### config.mk
export PLATFORM = ihp-sg13g2
export DESIGN_NAME = sram_arbiter
export DESIGN_NICKNAME = d
export VERILOG_FILES = /design/src/rtl/sram_arbiter.sv
export SDC_FILE = /design/constraint.sdc
export NUM_CORES = 1
export LEC_CHECK = 0
export CAP_MARGIN = 10
export CORE_ASPECT_RATIO = 2
export CORE_MARGIN = 20
export CORE_UTILIZATION = 30
export CTS_BUF_LIST = sg13g2_buf_8
export DETAILED_ROUTE_END_ITERATION = 8
export DONT_BUFFER_PORTS = 1
export PLACE_DENSITY_LB_ADDON = 0.05
export SETUP_SLACK_MARGIN = 0.4
export SYNTH_ARGS = -nofsm -noshare
export SYNTH_HDL_FRONTEND = slang
export SYNTH_SLANG_ARGS = --single-unit
### constraint.sdc
create_clock -name clk -period 1.9 [get_ports clk]
set_input_delay 0.19 -clock clk [delete_from_list [all_inputs] [get_ports clk]]
set_output_delay 0.19 -clock clk [all_outputs]
set_load 0.01 [all_outputs]
### src/rtl/sram_arbiter.sv
// ---------------------------------------------------------------------------
// sram_arbiter
//
// Arbitrates NUM_REQ requesters onto one single-port synchronous SRAM.
// Grants are combinational from the current requests and the arbiter state,
// so a granted request reaches the SRAM pins in the same cycle.  Read data
// comes back one cycle later on the shared rdata bus and is tagged by a
// one-hot rvalid pulse that names the requester that issued the read.
//
// Arbitration: round robin starting at rr_ptr.  With the SRAM_ARB_LOCK_EN
// macro defined, a granted requester that raises req_lock keeps the grant
// for up to MAX_BURST consecutive cycles (LOCKED state).  Without the macro,
// req_lock is ignored and the arbiter stays in plain round robin; the port
// list is identical in both builds.
//
// Ports
//   clk            in   clock, all state on the rising edge
//   rst            in   synchronous active-high reset
//   req            in   [NUM_REQ]     access request per requester
//   req_lock       in   [NUM_REQ]     keep the grant next cycle
//   req_gwen       in   [NUM_REQ]     0 = write, 1 = read
//   req_addr       in   [NUM_REQ][ADDR_BUS_WIDTH] address per requester
//   req_wdata      in   [NUM_REQ][DATA_BUS_WIDTH] write data per requester
//   gnt            out  [NUM_REQ]     one-hot grant (same cycle)
//   rvalid         out  [NUM_REQ]     one-hot read-data-valid pulse
//   rdata          out  [DATA_BUS_WIDTH] shared read data, 0 when no rvalid
//   mem_sram_CEN   out  SRAM chip enable, active low
//   mem_sram_A     out  SRAM address
//   mem_sram_D     out  SRAM write data
//   mem_sram_GWEN  out  SRAM write enable, 0 = write
//   mem_sram_Q     in   SRAM read data, one cycle after the read edge
// ---------------------------------------------------------------------------
module sram_arbiter #(
  parameter int NUM_REQ        = 2,
  parameter int DATA_BUS_WIDTH = 64,
  parameter int ADDR_BUS_WIDTH = 64,
  parameter int MAX_BURST      = 8
) (
  input  logic                                    clk,
  input  logic                                    rst,
  input  logic [NUM_REQ-1:0]                      req,
  input  logic [NUM_REQ-1:0]                      req_lock,
  input  logic [NUM_REQ-1:0]                      req_gwen,
  input  logic [NUM_REQ-1:0][ADDR_BUS_WIDTH-1:0]  req_addr,
  input  logic [NUM_REQ-1:0][DATA_BUS_WIDTH-1:0]  req_wdata,
  output logic [NUM_REQ-1:0]                      gnt,
  output logic [NUM_REQ-1:0]                      rvalid,
  output logic [DATA_BUS_WIDTH-1:0]               rdata,
  output logic                                    mem_sram_CEN,
  output logic [ADDR_BUS_WIDTH-1:0]               mem_sram_A,
  output logic [DATA_BUS_WIDTH-1:0]               mem_sram_D,
  output logic                                    mem_sram_GWEN,
  input  logic [DATA_BUS_WIDTH-1:0]               mem_sram_Q
);

  localparam int               IDX_W       = $clog2(NUM_REQ);
  localparam logic [IDX_W:0]   NUM_REQ_EXT = (IDX_W + 1)'(NUM_REQ);
  localparam logic [IDX_W-1:0] LAST_IDX    = IDX_W'(NUM_REQ - 1);

  typedef enum logic {
    ST_RR     = 1'b0,
    ST_LOCKED = 1'b1
  } state_t;

  state_t           state_reg, state_next;
  logic [IDX_W-1:0] rr_ptr_reg, rr_ptr_next;

`ifdef SRAM_ARB_LOCK_EN
  // With MAX_BURST = 1 the very first grant already exhausts the burst,
  // so the lock is never entered.
  localparam bit         LOCK_ALLOWED = (MAX_BURST > 1);
  localparam logic [7:0] MAX_BURST_C  = 8'(MAX_BURST);

  logic [IDX_W-1:0] owner_reg, owner_next;
  logic [7:0]       burst_cnt_reg, burst_cnt_next;
  logic [7:0]       burst_inc;
`else
  // req_lock has no effect in this build; fold it into a sink signal.
  logic lock_unused;
  assign lock_unused = ^req_lock;
`endif

  logic             gnt_any;
  logic [IDX_W-1:0] gnt_idx;
  logic             grant_en;
  logic             read_issue;
  logic [NUM_REQ-1:0] rvalid_reg;

  function automatic logic [IDX_W-1:0] wrap_inc(input logic [IDX_W-1:0] idx);
    return (idx == LAST_IDX) ? '0 : idx + 1'b1;
  endfunction

  // -------------------------------------------------------------------------
  // Round-robin search: candidate gi is (rr_ptr + gi) mod NUM_REQ, so the
  // lowest-numbered requesting candidate is the winner.
  // -------------------------------------------------------------------------
  logic [IDX_W-1:0]   cand_idx [NUM_REQ];
  logic [NUM_REQ-1:0] cand_req;
  logic               rr_found;
  logic [IDX_W-1:0]   rr_idx;

  generate
    for (genvar gi = 0; gi < NUM_REQ; gi++) begin : g_cand
      logic [IDX_W:0] sum;
      assign sum          = {1'b0, rr_ptr_reg} + (IDX_W + 1)'(gi);
      assign cand_idx[gi] = (sum >= NUM_REQ_EXT) ? IDX_W'(sum - NUM_REQ_EXT)
                                                 : sum[IDX_W-1:0];
      assign cand_req[gi] = req[cand_idx[gi]];
    end
  endgenerate

  always_comb begin
    rr_found = 1'b0;
    rr_idx   = '0;
    // Walk from the far end so the nearest candidate is written last.
    for (int k = NUM_REQ - 1; k >= 0; k--) begin
      if (cand_req[k]) begin
        rr_found = 1'b1;
        rr_idx   = cand_idx[k];
      end
    end
  end

  // -------------------------------------------------------------------------
  // FSM: state register
  // -------------------------------------------------------------------------
  always_ff @(posedge clk) begin
    if (rst) begin
      state_reg     <= ST_RR;
      rr_ptr_reg    <= '0;
`ifdef SRAM_ARB_LOCK_EN
      owner_reg     <= '0;
      burst_cnt_reg <= '0;
`endif
    end else begin
      state_reg     <= state_next;
      rr_ptr_reg    <= rr_ptr_next;
`ifdef SRAM_ARB_LOCK_EN
      owner_reg     <= owner_next;
      burst_cnt_reg <= burst_cnt_next;
`endif
    end
  end

  // -------------------------------------------------------------------------
  // FSM: next state and grant selection
  // -------------------------------------------------------------------------
  always_comb begin
    state_next     = state_reg;
    rr_ptr_next    = rr_ptr_reg;
    gnt_any        = 1'b0;
    gnt_idx        = rr_idx;
`ifdef SRAM_ARB_LOCK_EN
    owner_next     = owner_reg;
    burst_cnt_next = burst_cnt_reg;
    burst_inc      = burst_cnt_reg + 8'd1;
`endif

    case (state_reg)
      ST_RR: begin
        if (rr_found) begin
          gnt_any     = 1'b1;
          gnt_idx     = rr_idx;
          rr_ptr_next = wrap_inc(rr_idx);
`ifdef SRAM_ARB_LOCK_EN
          if (LOCK_ALLOWED && req_lock[rr_idx]) begin
            state_next     = ST_LOCKED;
            owner_next     = rr_idx;
            burst_cnt_next = 8'd1;
          end
`endif
        end
      end

`ifdef SRAM_ARB_LOCK_EN
      ST_LOCKED: begin
        if (req[owner_reg]) begin
          gnt_any        = 1'b1;
          gnt_idx        = owner_reg;
          burst_cnt_next = burst_inc;
          if (!req_lock[owner_reg] || (burst_inc >= MAX_BURST_C)) begin
            state_next     = ST_RR;
            rr_ptr_next    = wrap_inc(owner_reg);
            burst_cnt_next = '0;
          end
        end else begin
          // Owner dropped its request: give up the lock without a grant.
          state_next     = ST_RR;
          rr_ptr_next    = wrap_inc(owner_reg);
          burst_cnt_next = '0;
        end
      end
`endif

      default: begin
        state_next = ST_RR;
      end
    endcase
  end

  // -------------------------------------------------------------------------
  // Grant decode and SRAM pin mux.  Reset blocks grants combinationally so
  // the SRAM sees an idle bus for every cycle rst is high.
  // -------------------------------------------------------------------------
  assign grant_en = gnt_any & ~rst;

  generate
    for (genvar gi = 0; gi < NUM_REQ; gi++) begin : g_gnt
      assign gnt[gi] = grant_en && (gnt_idx == IDX_W'(gi));
    end
  endgenerate

  assign mem_sram_CEN  = ~grant_en;
  assign mem_sram_GWEN = grant_en ? req_gwen[gnt_idx]  : 1'b1;
  assign mem_sram_A    = grant_en ? req_addr[gnt_idx]  : '0;
  assign mem_sram_D    = grant_en ? req_wdata[gnt_idx] : '0;

  // -------------------------------------------------------------------------
  // Read return: the SRAM answers one cycle after the read edge, so a
  // one-cycle delayed copy of the grant tags the returning data.  Issue
  // order is preserved for free since there is a single slot.
  // -------------------------------------------------------------------------
  assign read_issue = grant_en & req_gwen[gnt_idx];

  always_ff @(posedge clk) begin
    if (rst) begin
      rvalid_reg <= '0;
    end else begin
      rvalid_reg <= read_issue ? gnt : '0;
    end
  end

  // A read granted in the cycle before reset would otherwise surface while
  // rst is high; mask it so reset always wins.
  assign rvalid = rst ? '0 : rvalid_reg;
  assign rdata  = (|rvalid) ? mem_sram_Q : '0;

endmodule

Word-level counts from Yosys, hierarchy flattened
Index checks and enable logic that the tools add are counted.
{"block": "totals", "register_bits": 3, "input_bits": 328, "out_inout_bits": 198, "wordCells": 44}
{"block": "classes", "add_sub_neg": 4, "n_lt_le_gt_ge": 5, "muxes": 23, "bitwise": 6, "n_reduce_logical": 4}
{"operator": "2-to-1 mux 64 bit", "n": 7}
{"operator": "2-to-1 mux 1 bit", "n": 15}
{"operator": "less-than comparator 1 x 2 -> 1 bit (second input constant)", "n": 3}
{"operator": "NOT 1 bit", "n": 4}
{"operator": "OR reduction 2 bit", "n": 2}
{"operator": "adder 1 x 1 -> 2 bit (second input constant)", "n": 1}
{"operator": "bitwise AND 1 bit", "n": 2}
{"operator": ">= comparator 1 x 2 -> 1 bit (second input constant)", "n": 1}
{"operator": ">= comparator 2 bit (second input constant)", "n": 1}
{"operator": "logical AND 1 bit", "n": 2}
{"operator": "2-to-1 mux 2 bit", "n": 1}
{"operator": "subtractor 1 bit (second input constant)", "n": 2}
{"operator": "adder 1 bit (second input constant)", "n": 1}

Logic depth before layout (Yosys ltp)
Gate-level depths: netlist of the first run.
{"block": "logic_depth", "ltp_word": 12, "ltp_mapped": 7, "depth_no_buf": 3}

Least setup slack after synthesis of the first run
OpenSTA, ideal clock, no wires.
{"block": "synth_timing", "path_type": "input -> output", "start": "input port rst", "end": "output port mem_sram_A[45]", "arrival_ns": 0.724, "required_time_ns": 1.710, "slack_ns": 0.986, "path_stages": 7, "path_cell_list": "buf_4 > inv_1 > buf_8 > buf_16 > buf_8 > nand2_1 > o21ai_1"}
{"block": "synth_via", "elab_chain_cells": 3}
{"item": "start: declaration", "line_no": "40", "source": "input logic rst,"}
{"item": "NOT 1 bit", "line_no": "205", "source": "assign grant_en = gnt_any & ~rst;"}
{"item": "bitwise AND 1 bit", "line_no": "205"}
{"item": "2-to-1 mux 64 bit", "line_no": "215", "source": "assign mem_sram_A = grant_en ? req_addr[gnt_idx] : '0;"}
{"item": "end: declaration", "line_no": "50", "source": "output logic [ADDR_BUS_WIDTH-1:0] mem_sram_A,"}
No other way between the ends.

Worst setup path after layout of the first run
{"block": "layout_timing", "start": "register rr_ptr_reg", "end": "output port mem_sram_A[13]"}
{"block": "layout_via", "elab_chain_cells": 10, "word_cells_on_any_way": 20, "classes_between": "3 x add/sub; 2 x order compare; 14 x mux; 1 x bitwise"}
{"item": "start: declaration", "line_no": "66", "source": "logic [IDX_W-1:0] rr_ptr_reg, rr_ptr_next;"}
{"item": "start signal: assignment", "line_no": "137", "source": "rr_ptr_reg <= rr_ptr_next;"}
{"item": "adder 1 x 1 -> 2 bit", "line_no": "105", "source": "assign sum = {1'b0, rr_ptr_reg} + (IDX_W + 1)'(gi);"}
{"item": ">= comparator 2 bit / subtractor 1 bit (equally long branches)", "line_no": "106", "source": "assign cand_idx[gi] = (sum >= NUM_REQ_EXT) ? IDX_W'(sum - NUM_REQ_EXT)"}
{"item": "2-to-1 mux 1 bit", "line_no": "106"}
{"item": "2-to-1 mux 1 bit (not written as such) (2 in series)", "line_no": "108", "source": "assign cand_req[gi] = req[cand_idx[gi]];"}
{"item": "2-to-1 mux 1 bit (2 in series)", "line_no": "117", "source": "if (cand_req[k]) begin"}
{"item": "2-to-1 mux 64 bit (not written as such) / 2-to-1 mux 1 bit (equally long branches)", "line_no": "215, 161"}
{"item": "2-to-1 mux 64 bit (not written as such) / bitwise AND 1 bit (equally long branches)", "line_no": "215, 205"}
{"item": "2-to-1 mux 64 bit (*)", "line_no": "215"}
Every way passes the cells marked *; elsewhere a longest branch is shown, timed or not. The select of a mux whose other input is x is not followed.

==> impl_metrics.yaml, run 1 <==
run_status:
  status: "completed"
floorplan:
  die_x_um: 138
  rows: 50
  taps: 0
  core_area_um2: 18400
  io-pin-count: 526
  die_h_um: 235
  die_area_um2: 32400
  initial_utilization: 0.310
power_and_ir_drop:
  switching_share: 0.488
  switching_power_w: 0.000310
  pwr-share-seq: 0.142
  power_density_nw_per_um2: 121
  p_int_w: 0.000325
  comb_power_share: 0.626
  power_leakage_nw: 823
  pwr-share-clk: 0.232
  vdd_ir_drop_max_v: 0.00143
yosys:
  synth_area_leaders: "nand4_1 (24%), o21ai_1 (20%), nand2_1 (16%)"
  yosys-top-cells-count: "o21ai_1 (129), nand2_1 (128), nand4_1 (128)"
  synth-seq-area-share: 0.0257
  syn_area_per_cell_um2: 10.4
  synthFlopType: "dfrbpq_1"
  syn_area_um2: 5720
  yosys.area.top_type: "nand4_1"
  yosysTopAreaCellShare: 0.244
  synth_cells: 552
  synth.most_common_cell: "o21ai_1"
  ys_ff_latch: 3
  synth_warnings: 1
  ys_types: 20
cts:
  clk_pin_slew_ns: 0.02
  cts_max_level: 1
  cts_tree: "done"
  ctsRootBufferMaster: "buf_8"
  clockBufferDepth: 2
  ctsHoldBuffers: 0
  clock_latency_ns: 0.12
  cts_sinks: 3
  cts_buffers: 3
timing:
  setup_viol: 0
  rsz0062_at_grt: "false"
  post-route-period-util: 0.716
  drv_slew: 0
  clock_skew_ns: 0.000984
  hold_violations: 0
  fanout_violations: 0
  relSlewSlack: 0.896
  timing.setup.tns_ns: 0
  worst_pin_slew_ns: 0.262
  fmax_mhz: 735
  fin_crit_ns: 1.36
grt:
  grt_pass1_vias: 3810
  grt_pass1_wl_um: 36300
  grt_overflow: 0
  grt.total_usage: 0.106
  antenna_found_initial: 0
  grt_max_degree: 132
drt:
  via_per_inst: 7.71
  wire_per_inst_um: 47.1
  postRouteAntennaNets: 0
  via_count: 4454
  drcViolationCount: 0
  wl_um: 27200
  drtPass1Iterations: 5
  drt_iter0_drc: 474
setup_path:
  reg2reg_depth: 3
  path_cells: "nand2b_2, nand2_2, buf_2, buf_1, buf_1, o21ai_1"
  slowest_delay_ns: 0.22
  endpoint_kind: "output pin"
  critPathMostFrequentCell: "buf_1"
  reg2reg_from: "rr_ptr_reg"
  cpLargestDelayFamily: "buffers and inverters"
  path_depth: 6
  cp_data_arrival_time_ns: 1.17
  path_buf_inv: 3
  required_ns: 1.71
  crit_type: "register to output pin"
  crit_start: "rr_ptr_reg"
  critPathLaunchType: "register"
  worstPathMaxFanout: 8
  slowest_stage: "o21ai_1"
place:
  placed_area_um2: 5180
  globalplace.congestion: 0.826
  port_buffers: 0
  hpwl_um: 24400
final_layout:
  antenna_cells: 0
  nNetsFinal: 907
  fin_area_um2: 5270
  largest_reg_flops: 2
  syn_to_final_growth_pct: -7.81
  drive_gt1_frac: 0.0415
hold_path:
  worstHoldPathType: "primary input to register"
  min-delay-start: "rst"
  hold_depth: 1
run:
  cap_violations: 0
[per-layer routing]
metal	up-vias	wire, um	track usage
Metal5	-	28	0
Metal4	2	1220	0.00190
Metal3	253	13600	0.176
Metal2	2172	12400	0.257
Metal1	2027	-	-
[layout by cell type, fill, tap and decap left out]
cell,synthesis,final
o21ai_1,129,129
nand2_1,128,128
nand4_1,128,128
buf_1,4,82
and2_1,67,67
buf_2,35,15
nor2_1,5,5
buf_8,34,3
buf_4,5,3
dfrbpq_1,3,3
tiehi,1,3
inv_1,1,2
nand2_2,2,2
nor2b_1,2,2
and3_1,2,2
nand2b_2,1,1
a22oi_1,1,1
nand2b_1,1,1
a21oi_1,1,1
[per-stage QoR]
| stage | cells | hold slack, ns | utilization | power (W) | setup slack (ns) |
|---|---|---|---|---|---|
| after floorplan | 554 | 0.286 | - | 0.000482 | 0.986 |
| after global placement | 562 | 0.254 | 0.277 | 0.000483 | 0.0442 |
| after detailed placement | 573 | 0.254 | 0.281 | 0.000485 | 0.534 |
| after CTS | 577 | 0.129 | 0.285 | 0.000634 | 0.403 |
| after global routing | 578 | 0.127 | 0.286 | 0.000683 | 0.415 |
| final | 578 | 0.125 | 0.286 | 0.000635 | 0.540 |
[cells by family after synthesis]
group | count (synthesis) | synth area share
AOI/OAI and AO/OA | 131 | 0.208
buffers and inverters | 81 | 0.230
DFF | 3 | 0.0257
other | 1 | 0.00127
and+or+nand+nor | 336 | 0.534
[final timing paths]
kind / endpoint / slack [ns]
worst max-delay path: mem_sram_A[13] / 0.54
worst min-delay path: rr_ptr_reg / 0.12
worst max register to register: rvalid_reg[1] / 1.25
worst min register to register: rr_ptr_reg / 0.31
[power groups by stage]
stage          Combinational [W]  Clock (W)  Sequential (W)
2_1_floorplan           0.000392          0       0.0000905
3_3_place_gp            0.000393          0       0.0000908
3_5_place_dp            0.000394          0       0.0000908
4_1_cts                 0.000395   0.000149       0.0000902
5_1_grt                 0.000438   0.000154       0.0000906
6_report                0.000398   0.000147       0.0000902
[final cells by class]
type	instances	area, um2
clock buffers	3	70.8
clock inverters	1	5.44
fillers	1354	13100
inverters	1	5.44
multi-input cells	467	4250
flip-flops and latches	3	147
tie cells	3	21.8
repair buffers	100	775
[what timing repair did]
| item | in CTS | in global routing |
|---|---|---|
| setup buffers | 0 | 1 |
| resized for setup | 0 | 6 |
| hold endpoints to repair | 0 | 0 |
| endpoints found under the setup margin | 0 | 35 |
Note: power is estimated with default switching activity, not from simulation.
==> inputs of run 2 (changes only) <==
==> constraint.sdc (replaced) <==
create_clock -name clk -period 1.23 [get_ports clk]
set_input_delay 0.123 -clock clk [delete_from_list [all_inputs] [get_ports clk]]
set_output_delay 0.123 -clock clk [all_outputs]
set_load 0.01 [all_outputs]
==> run 2 against run 1 <==
Against the previous run: critical path depth did not move; register-to-register slack got worse by 0.92 ns; clock power is 54% higher; sequential share of layout area down 0.81 points; non-clock buffer count up 46; power increased by 120%; global-route usage rose by 0.41 points; combinational power rose to 2.5 times the previous value; count of clock-buffer cells in the layout did not move; worst setup slack got worse by 0.40 ns; first-iteration DRC count rose by 14%; final area up 44%; critical endpoint is now mem_sram_A[30]; highest routed layer unchanged.
==> impl_metrics.yaml, run 2 (synthesis gave the netlist of run 1 again) <==
timing:
  relSlewSlack: 0.890
  drv_slew: 0
  setup_viol: 0
  rsz0062_at_grt: "true"
  fin_crit_ns: 1.09
  post-route-period-util: 0.889
  hold_violations: 0
  worst_pin_slew_ns: 0.275
  clock_skew_ns: 0.000611
  fmax_mhz: 915
  fanout_violations: 0
floorplan:
  io-pin-count: 526
  die_x_um: 138
  die_h_um: 235
  core_area_um2: 18400
  taps: 0
  rows: 50
  initial_utilization: 0.310
  die_area_um2: 32400
grt:
  grt_pass1_vias: 3999
  grt_max_degree: 132
  grt_pass1_wl_um: 38100
  use_metal4: 0.00204
  grt.busiest_layer: "Metal2"
  grt.total_usage: 0.110
  antenna_found_initial: 0
  grtUsagemetal3: 0.177
  grt_use_metal2: 0.274
  grt_overflow: 0
cts:
  clk_pin_slew_ns: 0.02
  cts_sinks: 3
  cts_buffers: 3
  ctsRootBufferMaster: "buf_8"
  cts_max_level: 1
  cts_tree: "done"
  clockBufferDepth: 2
  clock_latency_ns: 0.12
drt:
  wire_per_inst_um: 46.6
  dr_wl_metal4_um: 1650
  postRouteAntennaNets: 0
  via_count: 4710
  wl_um: 29000
  drt-metal2-wl_um: 13500
  routed-wl-metal3_um: 13900
  via_per_inst: 7.55
  drt_iter0_drc: 542
  drtPass1Iterations: 5
  drcViolationCount: 0
hold_path:
  worstHoldPathType: "primary input to register"
setup_path:
  reg2reg_depth: 7
  crit_start: "rr_ptr_reg"
  worstPathMaxFanout: 8
  rr_endpoint: "rvalid_reg[0]"
  worstSetupEndpoint: "mem_sram_A[30]"
  reg2reg_from: "rr_ptr_reg"
  cp_data_arrival_time_ns: 0.97
  required_ns: 1.11
  reg2reg_slack_ns: 0.33
  crit_type: "register to output pin"
  critPathLaunchType: "register"
  endpoint_kind: "output pin"
final_layout:
  antenna_cells: 0
  final_cell_mix: "o21ai_1 (129), nand2_1 (128), nand4_1 (128)"
  fin_cells: 624
  nNetsFinal: 953
  syn_to_final_growth_pct: 32.9
  fin_area_um2: 7600
  drive_gt1_frac: 0.264
  largest_reg_flops: 2
  final_common_cell: "o21ai_1"
place:
  dp_cells: 592
  hpwl_um: 24600
  placed_area_um2: 5410
  globalplace.congestion: 0.833
  port_buffers: 0
run_status:
  status: "completed"
power_and_ir_drop:
  vdd_ir_drop_max_v: 0.00607
  totalPowerFinal_w: 0.00137
  power_leakage_nw: 749
  power_density_nw_per_um2: 181
run:
  cap_violations: 0
==> run 2: cell count changes in the layout (fill, tap and decap cells not counted), sizes merged <==
cell / change
buf: +46
==> run 2: through the flow <==
stage / setup TNS [ns] / hold WS (ns) / worst slack (ns) / util
after global placement: -33.40 / 0.186 / -0.539 / 0.288
after global routing: 0 / 0.0720 / 0.0792 / 0.413
after CTS: 0 / 0.0660 / 0.134 / 0.380
final: 0 / 0.0628 / 0.137 / 0.413
after floorplan: 0 / 0.219 / 0.414 / -
after detailed placement: 0 / 0.189 / 0.0962 / 0.294
==> run 2: worst min-delay path by stage <==
stage,startpoint,to,slack [ns],cells past startpoint
after global placement,rst,rr_ptr_reg,0.19,1
after detailed placement,rst,rr_ptr_reg,0.19,1
after floorplan,req_gwen[0],rvalid_reg[0],0.22,1
after global routing,rst,rr_ptr_reg,0.07,1
after CTS,rst,rr_ptr_reg,0.07,1
final,rst,rr_ptr_reg,0.06,1
==> run 2: metal layers <==
layer / part of all wire / vias to the layer above
Metal1: - / 2127
Metal2: 0.46 / 2279
Metal3: 0.48 / 301
Metal4: 0.057 / 3
Metal5: 0.00034 / -
==> run 2: critical path, stage by stage (launching register included) <==
cell      delay, ns
dfrbpq_2       0.19
nand2b_2       0.09
nand2_2        0.08
buf_8          0.11
buf_16         0.08
buf_16         0.07
o21ai_1        0.23
==> run 2: area by class of cell <==
type                       count  area, um2
fill                        1185      10800
multi-input combinational    467       4370
timing repair buffer         146       2970
sequential                     3        151
clock buffer                   3       70.8
tie                            3       21.8
inverter                       1       7.26
clock inverter                 1       5.44
==> run 2: what timing repair did <==
action	4_1_cts	5_1_grt
setup buffers	16	12
gates resized for setup	194	49
setup endpoints to repair	195	197
pin swaps	167	54
hold buffers	0	0
==> run 2: power by group <==
group | total [W] | internal [W] | switching (W)
logic | 0.00100 | 0.000505 | 0.000499
registers | 0.000141 | 0.000139 | 0.00000214
clock network | 0.000227 | 0.000181 | 0.0000459
total | 0.00137 | 0.000824 | 0.000547
